### config.mk
export PLATFORM = ihp-sg13g2
export DESIGN_NAME = uart_tx_flat
export DESIGN_NICKNAME = d
export VERILOG_FILES = /design/src/rtl/uart_pkg.sv /design/src/rtl/uart_tx_if.sv /design/src/rtl/uart_parity_calc.sv /design/src/rtl/uart_tx.sv /design/src/flat_wrapper.sv
export SDC_FILE = /design/constraint.sdc
export NUM_CORES = 1
export LEC_CHECK = 0
export BUFFER_PORTS_ARGS = -buffer_cell sg13g2_buf_2
export CORE_AREA = 24 24 87 90
export CTS_BUF_LIST = sg13g2_buf_16
export DETAILED_ROUTE_END_ITERATION = 8
export DIE_AREA = 0 0 111 114
export PLACE_DENSITY = 0.72
export SETUP_SLACK_MARGIN = 0.05
export SLEW_MARGIN = 15
export SYNTH_ARGS = -nofsm -noshare
export SYNTH_HDL_FRONTEND = slang
export SYNTH_HIERARCHICAL = 1
export SYNTH_SLANG_ARGS = --single-unit
### constraint.sdc
create_clock -name clk -period 1.1 [get_ports clk]
set_input_delay 0 -clock clk [delete_from_list [all_inputs] [get_ports clk]]
set_output_delay 0 -clock clk [all_outputs]
set_load 0.005 [all_outputs]
### src/rtl/uart_pkg.sv
// Shared UART definitions: FSM state encoding, parity selectors, line levels.
// Imported by both the transmitter and the receiver.
package uart_pkg;

  localparam int unsigned DEF_DATA_WIDTH = 8;

  localparam logic PAR_EVEN = 1'b0;
  localparam logic PAR_ODD  = 1'b1;

  localparam logic LINE_IDLE = 1'b1;
  localparam logic START_BIT = 1'b0;
  localparam logic STOP_BIT  = 1'b1;

  typedef enum logic [2:0] {
    IDLE   = 3'd0,
    START  = 3'd1,
    DATA   = 3'd2,
    PARITY = 3'd3,
    STOP   = 3'd4
  } uart_state_e;

endpackage

### src/rtl/uart_tx_if.sv
// Parallel request side and serial line of the UART transmitter.
interface uart_tx_if #(
  parameter int unsigned DATA_WIDTH = uart_pkg::DEF_DATA_WIDTH
) ();

  logic [DATA_WIDTH-1:0] p_data;
  logic                  data_valid;
  logic                  par_en;
  logic                  par_typ;
  logic                  tx_out;
  logic                  busy;

  modport master (
    output p_data, data_valid, par_en, par_typ,
    input  tx_out, busy
  );

  modport slave (
    input  p_data, data_valid, par_en, par_typ,
    output tx_out, busy
  );

endinterface

### src/rtl/uart_parity_calc.sv
// Combinational parity generator, shared by the transmitter and the receiver check.
module uart_parity_calc
  import uart_pkg::*;
#(
  parameter int unsigned DATA_WIDTH = DEF_DATA_WIDTH
) (
  input  logic [DATA_WIDTH-1:0] data,
  input  logic                  par_typ,
  output logic                  par_bit
);

  // Even parity makes the total count of ones even; odd parity inverts it.
  assign par_bit = (^data) ^ (par_typ == PAR_ODD);

endmodule

### src/rtl/uart_tx.sv
// UART transmitter: start bit, LSB-first data, optional parity, stop bit,
// one bit per clk cycle; tx_out and busy are driven straight from flops.
module uart_tx
  import uart_pkg::*;
#(
  parameter int unsigned DATA_WIDTH = DEF_DATA_WIDTH
) (
  input  logic      clk,
  input  logic      rst,
  uart_tx_if.slave  bus
);

  localparam int unsigned CNT_W = (DATA_WIDTH > 1) ? $clog2(DATA_WIDTH) : 1;

  uart_state_e           state;
  logic [DATA_WIDTH-1:0] data_q;
  logic [CNT_W-1:0]      cnt;
  logic                  par_en_q;
  logic                  par_typ_q;
  logic                  tx_q;
  logic                  busy_q;
  logic                  par_bit;
  logic [CNT_W-1:0]      cnt_nxt;
  logic                  last_bit;

  uart_parity_calc #(.DATA_WIDTH(DATA_WIDTH)) u_par (
    .data    (data_q),
    .par_typ (par_typ_q),
    .par_bit (par_bit)
  );

  assign cnt_nxt  = cnt + CNT_W'(1);
  assign last_bit = (cnt == CNT_W'(DATA_WIDTH - 1));

  // Each transition loads the line level of the state being entered,
  // so the registered outputs line up with the state register.
  always_ff @(posedge clk) begin
    if (rst) begin
      state     <= IDLE;
      data_q    <= '0;
      cnt       <= '0;
      par_en_q  <= 1'b0;
      par_typ_q <= PAR_EVEN;
      tx_q      <= LINE_IDLE;
      busy_q    <= 1'b0;
    end else begin
      case (state)
        IDLE: begin
          tx_q   <= LINE_IDLE;
          busy_q <= 1'b0;
          cnt    <= '0;
          if (bus.data_valid) begin
            data_q    <= bus.p_data;
            par_en_q  <= bus.par_en;
            par_typ_q <= bus.par_typ;
            state     <= START;
            tx_q      <= START_BIT;
            busy_q    <= 1'b1;
          end
        end
        START: begin
          state  <= DATA;
          cnt    <= '0;
          tx_q   <= data_q[0];
          busy_q <= 1'b1;
        end
        DATA: begin
          busy_q <= 1'b1;
          if (last_bit) begin
            cnt <= '0;
            if (par_en_q) begin
              state <= PARITY;
              tx_q  <= par_bit;
            end else begin
              state <= STOP;
              tx_q  <= STOP_BIT;
            end
          end else begin
            cnt  <= cnt_nxt;
            tx_q <= data_q[cnt_nxt];
          end
        end
        PARITY: begin
          state  <= STOP;
          tx_q   <= STOP_BIT;
          busy_q <= 1'b1;
        end
        STOP: begin
          state  <= IDLE;
          tx_q   <= LINE_IDLE;
          busy_q <= 1'b0;
        end
        default: begin
          state  <= IDLE;
          cnt    <= '0;
          tx_q   <= LINE_IDLE;
          busy_q <= 1'b0;
        end
      endcase
    end
  end

  assign bus.tx_out = tx_q;
  assign bus.busy   = busy_q;

endmodule

### src/flat_wrapper.sv
// flat-port wrapper written by rule: the top's interface ports become plain ports
module uart_tx_flat import uart_pkg::*;
#(
  parameter int unsigned DATA_WIDTH = DEF_DATA_WIDTH
)
  (clk, rst, bus_p_data, bus_data_valid, bus_par_en, bus_par_typ, bus_tx_out, bus_busy);
  uart_tx_if #(.DATA_WIDTH(DATA_WIDTH)) bus_i ();
  input  logic clk;
  input  logic rst;
  input wire logic [$bits(bus_i.p_data)-1:0] bus_p_data;
  input wire logic [$bits(bus_i.data_valid)-1:0] bus_data_valid;
  input wire logic [$bits(bus_i.par_en)-1:0] bus_par_en;
  input wire logic [$bits(bus_i.par_typ)-1:0] bus_par_typ;
  output wire logic [$bits(bus_i.tx_out)-1:0] bus_tx_out;
  output wire logic [$bits(bus_i.busy)-1:0] bus_busy;
  assign bus_i.p_data = bus_p_data;
  assign bus_i.data_valid = bus_data_valid;
  assign bus_i.par_en = bus_par_en;
  assign bus_i.par_typ = bus_par_typ;
  assign bus_tx_out = bus_i.tx_out;
  assign bus_busy = bus_i.busy;
  uart_tx #(.DATA_WIDTH(DATA_WIDTH)) u_core (.clk(clk), .rst(rst), .bus(bus_i));
endmodule
=== After elaboration in Yosys (flattened, before gate mapping) ===
Index checks and enable logic that the tools add are counted.

* Reduce and logical (&&, ||, !) cells: 6
* Bitwise logic cells: 1
* Equality and inequality tests: 7
* Magnitude comparators: 1
* Add/subtract/negate cells: 1
* Muxes and demuxes: 14

{| class="wikitable"
|+ Operator list
! kind !! count
|-
| 2-to-1 mux 3 bit || 4
|-
| case mux 3 bit (4 select lines) || 1
|-
| XOR reduction 8 bit || 1
|-
| == test 3 x 2 -> 1 bit, second input constant || 2
|-
| == test 3 bit, second input constant || 2
|-
| case mux 3 bit (2 select lines) || 1
|-
| 2-to-1 mux 1 bit || 5
|-
| < comparator 3 x 4 -> 1 bit, second input constant || 1
|-
| AND reduction 2 bit || 2
|-
| adder 3 x 1 -> 3 bit, second input constant || 1
|-
| binary-select mux 1 bit (select 3 bit) || 1
|-
| == test 3 x 1 -> 1 bit, second input constant || 1
|-
| logical NOT 3 bit || 1
|-
| case mux 1 bit (3 select lines) || 1
|-
| OR reduction 3 bit || 1
|-
| != test 2 x 1 -> 1 bit, second input constant || 1
|-
| != test 2 bit, second input constant || 1
|-
| case mux 1 bit (2 select lines) || 1
|-
| OR reduction 2 bit || 1
|-
| XOR 1 bit || 1
|}

* Output and inout bits: 2
* Register bits: 18

=== Longest topological paths before layout ===
Gate-level depths: netlist (run 1).

* Depth in word-level cells: 5
* Gate-level depth with buffers: 8
* Mapped depth without buffers: 8

=== Cells and area by module ===
Netlist (run 1), hierarchy kept.

{| class="wikitable"
|+ By module, submodules not included
! module !! area each (µm²) !! sequential area each (µm²) !! cells each !! times used
|-
| uart_tx || 1758.1 || 881.8 || 103 || 1
|-
| uart_parity_calc || 116.1 || 0.0 || 8 || 1
|}

=== Worst setup path after synthesis (run 1) ===
No wires, ideal clock.

* Path kind: register to register
* Start: register u_core.data_q[6]
* End: register u_core.tx_q (netlist: u_core/bus.tx_out)
* Data required time: 0.977 ns
* Stages on the path, launching flop included: 9
* Clock period less this slack: 1.109 ns
* Data arrival time: 0.986 ns
* Path slack: -0.009 ns
* Path through: dfrbpq_1 > xnor2_1 > xnor2_1 > xnor2_1 > xnor2_1 > nand2b_1 > mux4_1 > nand4_1 > nand4_1

* Word-level cells in the longest chain between the ends: 5
* Elaborated cells on any way between the ends: 7
* Those cells by class: mux: 5; bitwise: 1; reduce/logical: 1

{| class="wikitable"
|+ RTL lines
! element !! RTL line !! text
|-
| start: declaration || uart_tx.sv:16 || <nowiki>logic [DATA_WIDTH-1:0] data_q;</nowiki>
|-
| start signal: assignment || uart_tx.sv:53 || <nowiki>data_q <= bus.p_data;</nowiki>
|-
| XOR reduction 8 bit || uart_parity_calc.sv:13 || <nowiki>assign par_bit = (^data) ^ (par_typ == PAR_ODD);</nowiki>
|-
| XOR 1 bit || uart_parity_calc.sv:13 ||
|-
| via u_core.par_bit || uart_tx.sv:22 || <nowiki>logic par_bit;</nowiki>
|-
| 2-to-1 mux 1 bit || uart_tx.sv:71 || <nowiki>if (par_en_q) begin</nowiki>
|-
| 2-to-1 mux 1 bit || uart_tx.sv:69 || <nowiki>if (last_bit) begin</nowiki>
|-
| case mux 1 bit (3 select lines) || uart_tx.sv:47 || <nowiki>case (state)</nowiki>
|-
| end signal: assignment || uart_tx.sv:64 || <nowiki>tx_q <= data_q[0];</nowiki>
|-
| end signal: assignment || uart_tx.sv:73 || <nowiki>tx_q <= par_bit;</nowiki>
|-
| end signal: assignment || uart_tx.sv:80 || <nowiki>tx_q <= data_q[cnt_nxt];</nowiki>
|-
| end: declaration || uart_tx.sv:20 || <nowiki>logic tx_q;</nowiki>
|}

The timed path passes the listed nets, and every way through them passes these cells. The select of a mux whose other input is x is not followed.
A chain may end at the register's enable or synchronous reset.

=== Worst setup path after layout (run 1) ===
Same ends and word-level chain as after synthesis.

==> flow_summary.yaml, run 1 <==
run_status:
  run_status: "finished with violations"
  violations: "setup timing"
cells_and_area:
  post-route-cell-area_um2: 2340
  drive_above_1_share_pct: 16.7
  instances_no_fill: 156
  num-nets-final: 168
  area_growth_pct: 25.0
  antenna_cells: 0
clocking:
  root_buffer: "buf_16"
  cts_buffer_depth: 2
  clkTransAtPathRegs_ns: 0.02
  h-tree-depth: 2
  cts_tree: "done"
  cts_buffers: 5
  cts_hold_buf: 0
  cts.repair_timing.setup_buffer_count: 0
  cts_sinks: 18
  clock_latency_ns: 0.13
logic_synthesis:
  synth_ff_type: "dfrbpq_1"
  synth-seq-cells: 18
  yosysMostFrequentCell: "nand2_1"
  synth.top_cell.area_share_pct: 47.0
  yosysWarnings: 5
  avgSynthCellArea_um2: 16.9
  synthCells: 111
  ys_seq_area_share_pct: 47.0
  synth.distinct_cells: 28
  synth_area_leader_cell: "dfrbpq_1"
  synth_area_um2: 1870
  synth_area_leaders: "dfrbpq_1, nand2_1, a21oi_1"
  synthTopCellsByCount: "nand2_1, dfrbpq_1, a21oi_1, nor2b_1, xnor2_1"
die:
  die_h_um: 114
  coreArea_um2: 3800
  dieArea_um2: 12700
  start_util_pct: 49.3
  ioPinCount: 15
  taps: 0
  fp-row-count: 16
  die_x_um: 111
routing:
  metal3WireLength_um: 1270
  firstDrtPassIters: 4
  top_layer: "Metal4"
  drt-total-wl_um: 3330
  vias: 872
  drc: 0
  detail-route-antenna-nets: 0
  viasPerCell: 5.59
  detail_route.wl_per_cell_um: 21.3
  drtIter0Drc: 47
  routed-wl-metal4_um: 180
  wl_metal2_um: 1870
grt:
  antenna_found_initial: 0
  grt_pass1_wl_um: 5640
  grt_pass1_vias: 908
  grt_usage_pct: 4.17
  grt_start_max_net_pins: 9
  grt_overflow: 0
sta:
  period_minus_slack_ns: 1.17
  grt_setup_unrepaired: "true"
  fmax_ghz: 0.858
  worst_pin_slew_ns: 0.175
  finalClockSkew_ns: 0.00178
  setup_tns_ns: -0.0661
  timing.final.crit_share_pct: 106
  setup_ws_ns: -0.0661
  hold_viol_final: 0
  finalSetupViolCount: 1
  max_slew_margin_pct: 93.0
  slew_violations: 0
  drv_fanout: 0
power:
  vdd_drop_max_mv: 8.89
  power_density_nw_per_um2: 866
  power_leakage_nw: 106
critical_path:
  endpoint_kind: "flip-flop"
  cp-start-kind: "flip-flop"
  required_ns: 1.10
  path_class: "flip-flop to flip-flop"
  r2r_setup_slack_ns: -0.07
  crit_fanout: 2
  arrival_ns: 1.16
placed_design:
  placed_cell_area_um2: 2100
  place.gp.congestion: 0.481
  dp_hpwl_um: 2600
  portBuffers: 14
  dp.cells: 148
  dp_slack_ns: -0.0791
flow_run:
  cap_violations: 0
min_path:
  hold_class: "input pin to flip-flop"
==> timing repair <==
| item | 4_1_cts | 5_1_grt |
|---|---|---|
| endpoints found under the setup margin | 1 | 4 |
| pin swaps | 1 | 0 |
| resized for setup | 0 | 1 |
==> per-layer routing <==
| metal | vias up | track usage (%) |
|---|---|---|
| Metal4 | 0 | 0.154 |
| Metal1 | 464 | - |
| Metal2 | 375 | 12.1 |
| Metal5 | - | 0 |
| Metal3 | 33 | 5.43 |
==> power breakdown <==
group / internal (mW) / switching [mW] / total [mW]
clock: 0.669 / 0.237 / 0.906
sequential: 0.933 / 0.0202 / 0.953
combinational: 0.0876 / 0.0829 / 0.171
total: 1.69 / 0.340 / 2.03
==> through the flow <==
stage / power (mW) / utilization, % / hold slack (ns)
after floorplan: 1.09 / - / 0.0527
after global placement: 1.12 / 55.2 / 0.171
after detailed placement: 1.13 / 55.2 / 0.175
after CTS: 2.04 / 61.5 / 0.0288
after global routing: 2.10 / 61.6 / 0.0426
final: 2.03 / 61.6 / 0.0368
==> cells in the final DEF (no fill, tap or decap), drive strengths merged <==
cell type,Yosys,layout
a21o,1,1
a21oi,14,14
a22oi,2,2
and2,1,1
and3,1,1
buf,6,31
dfrbpq,18,18
inv,3,6
mux4,2,2
nand2,22,22
nand2b,4,4
nand3,2,2
nand3b,2,2
nand4,4,4
nor2,6,6
nor2b,8,8
nor3,1,1
nor4,2,2
o21ai,3,3
tiehi,1,18
xnor2,6,6
xor2,2,2
==> cells by family after synthesis <==
family | Yosys count | synth area share (%)
other | 1 | 0.387
xor gates and xnor gates | 8 | 6.20
and+or+nand+nor | 53 | 24.9
muxes | 2 | 4.07
AOI/OAI and AO/OA | 20 | 10.4
DFF | 18 | 47.0
buffers and inverters | 9 | 7.07
==> final cells by class <==
type                       count  area (µm²)
sequential                    18         884
timing repair buffer          26         214
clock inverter                 3        16.3
clock buffer                   5         227
tie                           18         131
fill                         197        1460
multi-input combinational     83         855
inverter                       3        16.3
==> flip-flops by register name, indices dropped and copies added (netlist names) <==
name and cells:
u_core/data_q 8, u_core/cnt 3, u_core/state 3, u_core/bus.busy 1
u_core/bus.tx_out 1, u_core/par_en_q 1, u_core/par_typ_q 1
==> critical path, cell delays in order (launching register included) <==
cell and delay [ns]:
dfrbpq_1 0.18, xnor2_1 0.11, xnor2_1 0.11, xnor2_1 0.11
xnor2_1 0.10, nand2b_1 0.09, mux4_1 0.20, nand4_1 0.05
nand4_1 0.09
==> final timing paths <==
path	startpoint	to	depth (start not counted)
worst max-delay path	u_core/data_q[6]$_SDFFE_PP0P_	u_core/bus.tx_out$_SDFF_PP1_	8
worst min-delay path	bus_p_data[2]	u_core/data_q[2]$_SDFFE_PP0P_	3
worst max register to register	u_core/data_q[6]$_SDFFE_PP0P_	u_core/bus.tx_out$_SDFF_PP1_	8
worst min register to register	u_core/par_typ_q$_SDFFE_PP0P_	u_core/par_typ_q$_SDFFE_PP0P_	2
Power figures use the tool's default switching activity.
==> run 2: changes to the inputs <==
--- a/config.mk
+++ b/config.mk
@@ -10,7 +10,9 @@
 export CTS_BUF_LIST = sg13g2_buf_16
 export DETAILED_ROUTE_END_ITERATION = 8
 export DIE_AREA = 0 0 111 114
+export MAX_ROUTING_LAYER = Metal4
 export PLACE_DENSITY = 0.72
+export REMOVE_ABC_BUFFERS = 1
 export SETUP_SLACK_MARGIN = 0.05
 export SLEW_MARGIN = 15
 export SYNTH_ARGS = -nofsm -noshare
==> run 2 against run 1 <==
  * The run still ends with setup timing unresolved
  * Clock skew shrank 0.00078 ns
  * Non-clock buffer count increased by 2
  * Via count grew 0.69%
  * Critical path depth is the same
  * Final cell count is 0.64% higher
  * Register-to-register slack got worse by 0.05 ns
  * Largest cell class unchanged
==> flow_summary.yaml, run 2 (same netlist as run 1, synthesis figures left out) <==
routing:
  wl_metal2_um: 1930
  routed-wl-metal4_um: 125
  detail-route-antenna-nets: 0
  viasPerCell: 5.59
  detail_route.wl_per_cell_um: 21.6
  drt-total-wl_um: 3390
  drtIter0Drc: 56
  firstDrtPassIters: 4
  vias: 878
  drc: 0
  metal3WireLength_um: 1330
sta:
  period_minus_slack_ns: 1.21
  slew_violations: 0
  worst_pin_slew_ns: 0.186
  whs_ns: 0.0259
  grt_setup_unrepaired: "true"
  fmax_ghz: 0.823
  hold_viol_final: 0
  timing.final.crit_share_pct: 110
  drv_fanout: 0
  setup_tns_ns: -0.115
  setup_ws_ns: -0.115
  max_slew_margin_pct: 92.6
  finalClockSkew_ns: 0.00100
  finalSetupViolCount: 1
min_path:
  hold_class: "input pin to flip-flop"
die:
  taps: 0
  die_h_um: 114
  die_x_um: 111
  fp-row-count: 16
  start_util_pct: 49.3
  ioPinCount: 15
  coreArea_um2: 3800
  dieArea_um2: 12700
cells_and_area:
  multi_input_area_um2: 853
  fill_cells: 210
  regArea_um2: 885
  largest_registers: "u_core/data_q (8), u_core/cnt (3), u_core/state (3)"
  final_cell_mix: "nand2_1, tiehi, buf_2, dfrbpq_1, a21oi_1"
  final_common_cell: "nand2_1"
  regMostFlops: "u_core/data_q"
  area_growth_pct: 25.7
  final_core_utilization_pct: 61.9
  drive_above_1_share_pct: 17.8
  num-nets-final: 170
  antenna_cells: 0
  largest_reg_flops: 8
grt:
  antenna_found_initial: 0
  grt_pass1_vias: 849
  grt_pass1_wl_um: 5400
  grt_overflow: 0
  grt_start_max_net_pins: 9
  grt_usage_pct: 5.71
critical_path:
  arrival_ns: 1.21
  critPathMaxStageDelay_ns: 0.20
  worstPathCellList: "xnor2_1 > xnor2_1 > xnor2_1 > xnor2_1 > nand2b_1 > mux4_1 > nand4_1 > nand4_1"
  crit_fanout: 2
  path_class: "flip-flop to flip-flop"
  crit_path_frequent_cell: "xnor2_1"
  cp_slowest_cell: "mux4_1"
  worst-path-buf-inv: 0
  endpoint_kind: "flip-flop"
  cp-start-kind: "flip-flop"
  crit_family: "XOR/XNOR gates"
  required_ns: 1.09
  r2r_setup_slack_ns: -0.11
power:
  seq_power_share_pct: 47.3
  power_leakage_nw: 103
  power_density_nw_per_um2: 857
  pwr-share-comb_pct: 8.8
  p_int_mw: 1.69
  p_sw_share_pct: 16.3
  clockPowerShare_pct: 43.9
  switchingPower_uw: 330
  vdd_drop_max_mv: 6.71
run_status:
  run_status: "finished with violations"
  violations: "setup timing"
placed_design:
  place.gp.congestion: 0.591
  dp_hpwl_um: 2640
  portBuffers: 14
  dp_slack_ns: -0.0801
clocking:
  clock_latency_ns: 0.13
  cts_buffer_depth: 2
  cts_sinks: 18
  cts_tree: "done"
  cts_buffers: 5
  h-tree-depth: 2
  clkTransAtPathRegs_ns: 0.02
  root_buffer: "buf_16"
flow_run:
  cap_violations: 0
run 2: worst reg2reg max path: cells and delay by family (launching register included):
family / cells / stage delay [ns]
xor+xnor: 4 / 0.45
mux: 1 / 0.20
flops: 1 / 0.18
simple gates: 3 / 0.24
run 2: power by group through the flow:
| stage | logic, mW | registers, mW | clock network, mW |
|---|---|---|---|
| 2_1_floorplan | 0.109 | 0.958 | 0 |
| 3_3_place_gp | 0.165 | 0.957 | 0 |
| 3_5_place_dp | 0.171 | 0.959 | 0 |
| 4_1_cts | 0.175 | 0.955 | 0.908 |
| 5_1_grt | 0.198 | 0.957 | 0.941 |
| 6_report | 0.178 | 0.955 | 0.886 |
run 2: final cells by class:
type,count,area share (%)
Clock buffer,5,9.63
Timing Repair Buffer,28,9.86
Tie cell,18,5.55
Inverter,3,0.693
Multi-Input combinational cell,83,36.2
Sequential cell,18,37.6
Clock inverter,2,0.462
run 2: what timing repair did:
action | in CTS | in global routing
pin swaps | 3 | 0
setup buffers | 1 | 0
setup endpoints to repair | 1 | 9
hold buffers | 0 | 0
resized for setup | 2 | 1
run 2: layer usage:
metal | GRT usage (%) | share of wire (%) | up-vias
Metal1 | - | - | 464
Metal2 | 12.0 | 57 | 387
Metal3 | 5.29 | 39 | 27
Metal4 | 0 | 3.7 | 0
Metal5 | - | 0 | -
run 2: per-stage QoR:
stage                     cells  area (µm²)  power, mW
final                       157        2360       2.02
after global routing        157        2360       2.10
after CTS                   157        2350       2.04
after detailed placement    149        2100       1.13
after global placement      149        2100       1.12
after floorplan             122        1880       1.07
run 2: final timing paths:
check | start | end | cells past startpoint
max | u_core/data_q[6]$_SDFFE_PP0P_ | u_core/bus.tx_out$_SDFF_PP1_ | 8
min | rst | u_core/data_q[3]$_SDFFE_PP0P_ | 2
max reg2reg | u_core/data_q[6]$_SDFFE_PP0P_ | u_core/bus.tx_out$_SDFF_PP1_ | 8
min reg2reg | u_core/par_typ_q$_SDFFE_PP0P_ | u_core/par_typ_q$_SDFFE_PP0P_ | 2
==> run 3: changes to the inputs <==
--- a/config.mk
+++ b/config.mk
@@ -5,13 +5,14 @@
 export SDC_FILE = /design/constraint.sdc
 export NUM_CORES = 1
 export LEC_CHECK = 0
+export ABC_AREA = 1
 export BUFFER_PORTS_ARGS = -buffer_cell sg13g2_buf_2
 export CORE_AREA = 24 24 87 90
 export CTS_BUF_LIST = sg13g2_buf_16
 export DETAILED_ROUTE_END_ITERATION = 8
 export DIE_AREA = 0 0 111 114
 export MAX_ROUTING_LAYER = Metal4
-export PLACE_DENSITY = 0.72
+export PLACE_DENSITY = 0.71
 export REMOVE_ABC_BUFFERS = 1
 export SETUP_SLACK_MARGIN = 0.05
 export SLEW_MARGIN = 15
==> run 3 against run 2 <==
  * The run now ends clean
  * Sequential share of layout area is 0.37 points higher
  * Core utilization shrank 0.48 points
  * Sequential power increased by 32%
  * Non-clock buffer count is 9 lower
  * Final cell count rose by 8.9%
  * Final area is 0.77% lower
  * Via count rose by 0.34%
  * Die area is the same
  * Critical path type unchanged
  * Largest cell class unchanged
==> flow_summary.yaml, run 3 <==
critical_path:
  required_ns: 1.11
  crit_fanout: 4
  path_class: "flip-flop to flip-flop"
  cp-start-kind: "flip-flop"
  critPathMaxStageDelay_ns: 0.20
  cp_slowest_cell: "dfrbpq_2"
  crit_path_frequent_cell: "nand2_1"
  worstPathCellList: "xor2_1 > nand2_2 > nand3_1 > nand2_1 > nand2_1 > nand2_1 > o21ai_1 > nand2_1 > nand2_1 > nand2_1"
  arrival_ns: 1.00
  endpoint_kind: "flip-flop"
cells_and_area:
  regMostFlops: "u_core/data_q"
  num-nets-final: 184
  largest_reg_flops: 8
  regArea_um2: 887
  antenna_cells: 0
  fill_cells: 216
  drive_above_1_share_pct: 17.0
  final_common_cell: "inv_1"
  final_cell_mix: "inv_1, nand2_1, tiehi"
  largest_registers: "u_core/data_q (8), u_core/cnt (3), u_core/state (3)"
  multi_input_area_um2: 807
  area_growth_pct: 27.3
  post-route-cell-area_um2: 2340
  instances_no_fill: 171
logic_synthesis:
  synth_area_leaders: "dfrbpq_1, nand2_1, o21ai_1"
  synthTopCellsByCount: "nand2_1, inv_1, dfrbpq_1, o21ai_1, a21oi_1"
  synth.distinct_cells: 21
  synth-seq-cells: 18
  synth.top_cell.area_share_pct: 48.0
  synth_ff_type: "dfrbpq_1"
  synth_area_um2: 1840
  synth_area_leader_cell: "dfrbpq_1"
  synthCells: 131
  ys_seq_area_share_pct: 48.0
  yosysMostFrequentCell: "nand2_1"
  avgSynthCellArea_um2: 14.0
  yosysWarnings: 5
routing:
  firstDrtPassIters: 4
  drtIter0Drc: 98
  metal3WireLength_um: 1340
  drt-total-wl_um: 3050
  vias: 881
  viasPerCell: 5.15
  wl_metal2_um: 1680
  detail-route-antenna-nets: 0
  routed-wl-metal4_um: 33
  drc: 0
  detail_route.wl_per_cell_um: 17.8
sta:
  slew_violations: 0
  finalSetupViolCount: 0
  finalClockSkew_ns: 0.00125
  max_slew_margin_pct: 92.9
  setup_tns_ns: 0
  grt_setup_unrepaired: "true"
  worst_pin_slew_ns: 0.178
  drv_fanout: 0
  timing.final.crit_share_pct: 89.8
  period_minus_slack_ns: 0.988
  fmax_ghz: 1.01
  hold_viol_final: 0
die:
  coreArea_um2: 3800
  fp-row-count: 16
  ioPinCount: 15
  taps: 0
  start_util_pct: 48.3
  die_x_um: 111
  dieArea_um2: 12700
  die_h_um: 114
clocking:
  post_cts_resized: 0
  cts.repair_timing.setup_buffer_count: 0
  cts_tree: "done"
  root_buffer: "buf_16"
  clkTransAtPathRegs_ns: 0.02
  cts_buffers: 5
  cts_hold_buf: 0
  h-tree-depth: 2
  clock_latency_ns: 0.13
  cts_buffer_depth: 2
  cts_sinks: 18
min_path:
  hold_class: "input pin to flip-flop"
power:
  power_density_nw_per_um2: 1210
  power_leakage_nw: 103
  vdd_drop_max_mv: 5.72
placed_design:
  place.gp.congestion: 0.600
  portBuffers: 14
  dp_hpwl_um: 2460
  dp.cells: 164
  placed_cell_area_um2: 2090
grt:
  grt_overflow: 0
  antenna_found_initial: 0
  grt_pass1_wl_um: 4920
  grt_usage_pct: 5.08
  grt_start_max_net_pins: 9
  grt_pass1_vias: 888
run_status:
  run_status: "completed"
flow_run:
  cap_violations: 0
==> run 3: stage by stage <==
stage	utilization (%)	hold slack [ns]	setup WS, ns	total power, mW
3_5_place_dp	55.0	0.167	0.0781	1.93
2_1_floorplan	-	0.0527	0.00389	1.74
5_1_grt	61.5	0.0362	0.0238	2.99
3_3_place_gp	55.0	0.163	0.163	1.91
4_1_cts	61.3	0.0240	0.0706	2.83
6_report	61.5	0.0289	0.112	2.83
==> run 3: cell type report <==
class | instances | area share, %
Tie cell | 18 | 5.59
Clock buffer | 5 | 9.70
Clock inverter | 2 | 0.466
Sequential cell | 18 | 38.0
Multi-Input combinational cell | 89 | 34.5
Timing Repair Buffer | 19 | 7.07
Inverter | 20 | 4.66
==> run 3: final timing paths <==
check,from,to,slack [ns],depth (start not counted)
max,u_core/data_q[1]$_SDFFE_PP0P_,u_core/bus.tx_out$_SDFF_PP1_,0.11,10
min,rst,u_core/state[1]$_SDFFE_PP0P_,0.03,2
max reg2reg,u_core/data_q[1]$_SDFFE_PP0P_,u_core/bus.tx_out$_SDFF_PP1_,0.11,10
min reg2reg,u_core/data_q[0]$_SDFFE_PP0P_,u_core/data_q[0]$_SDFFE_PP0P_,0.30,2
==> run 3: cells by family (layout without fill, tap and decap cells) <==
| family | count (synthesis) | count (layout) | share of synthesized area, % |
|---|---|---|---|
| AND/OR/NAND/NOR | 51 | 51 | 23.3 |
| flip-flops | 18 | 18 | 48.0 |
| other | 1 | 18 | 0.395 |
| XOR/XNOR | 6 | 6 | 4.74 |
| buffers and inverters | 23 | 46 | 7.61 |
| AO/OA/AOI/OAI | 32 | 32 | 15.9 |
==> run 3: routing by layer <==
| metal | up-vias | global-route usage (%) | share of wire (%) |
|---|---|---|---|
| Metal1 | 500 | - | - |
| Metal2 | 370 | 9.06 | 55 |
| Metal3 | 11 | 5.88 | 44 |
| Metal4 | 0 | 0 | 1.1 |
| Metal5 | - | - | 0 |
==> run 3: worst max-delay path, delay by kind of cell, from the launching register on <==
kind            cells  cell delay, ns
compound gates      1            0.11
xor+xnor            1            0.12
flops               1            0.20
simple gates        8            0.45
==> run 3: where the power goes <==
| group | switching (mW) | internal (mW) |
|---|---|---|
| sequential | 0.112 | 1.15 |
| clock | 0.222 | 0.666 |
| combinational | 0.394 | 0.284 |
| total | 0.728 | 2.10 |
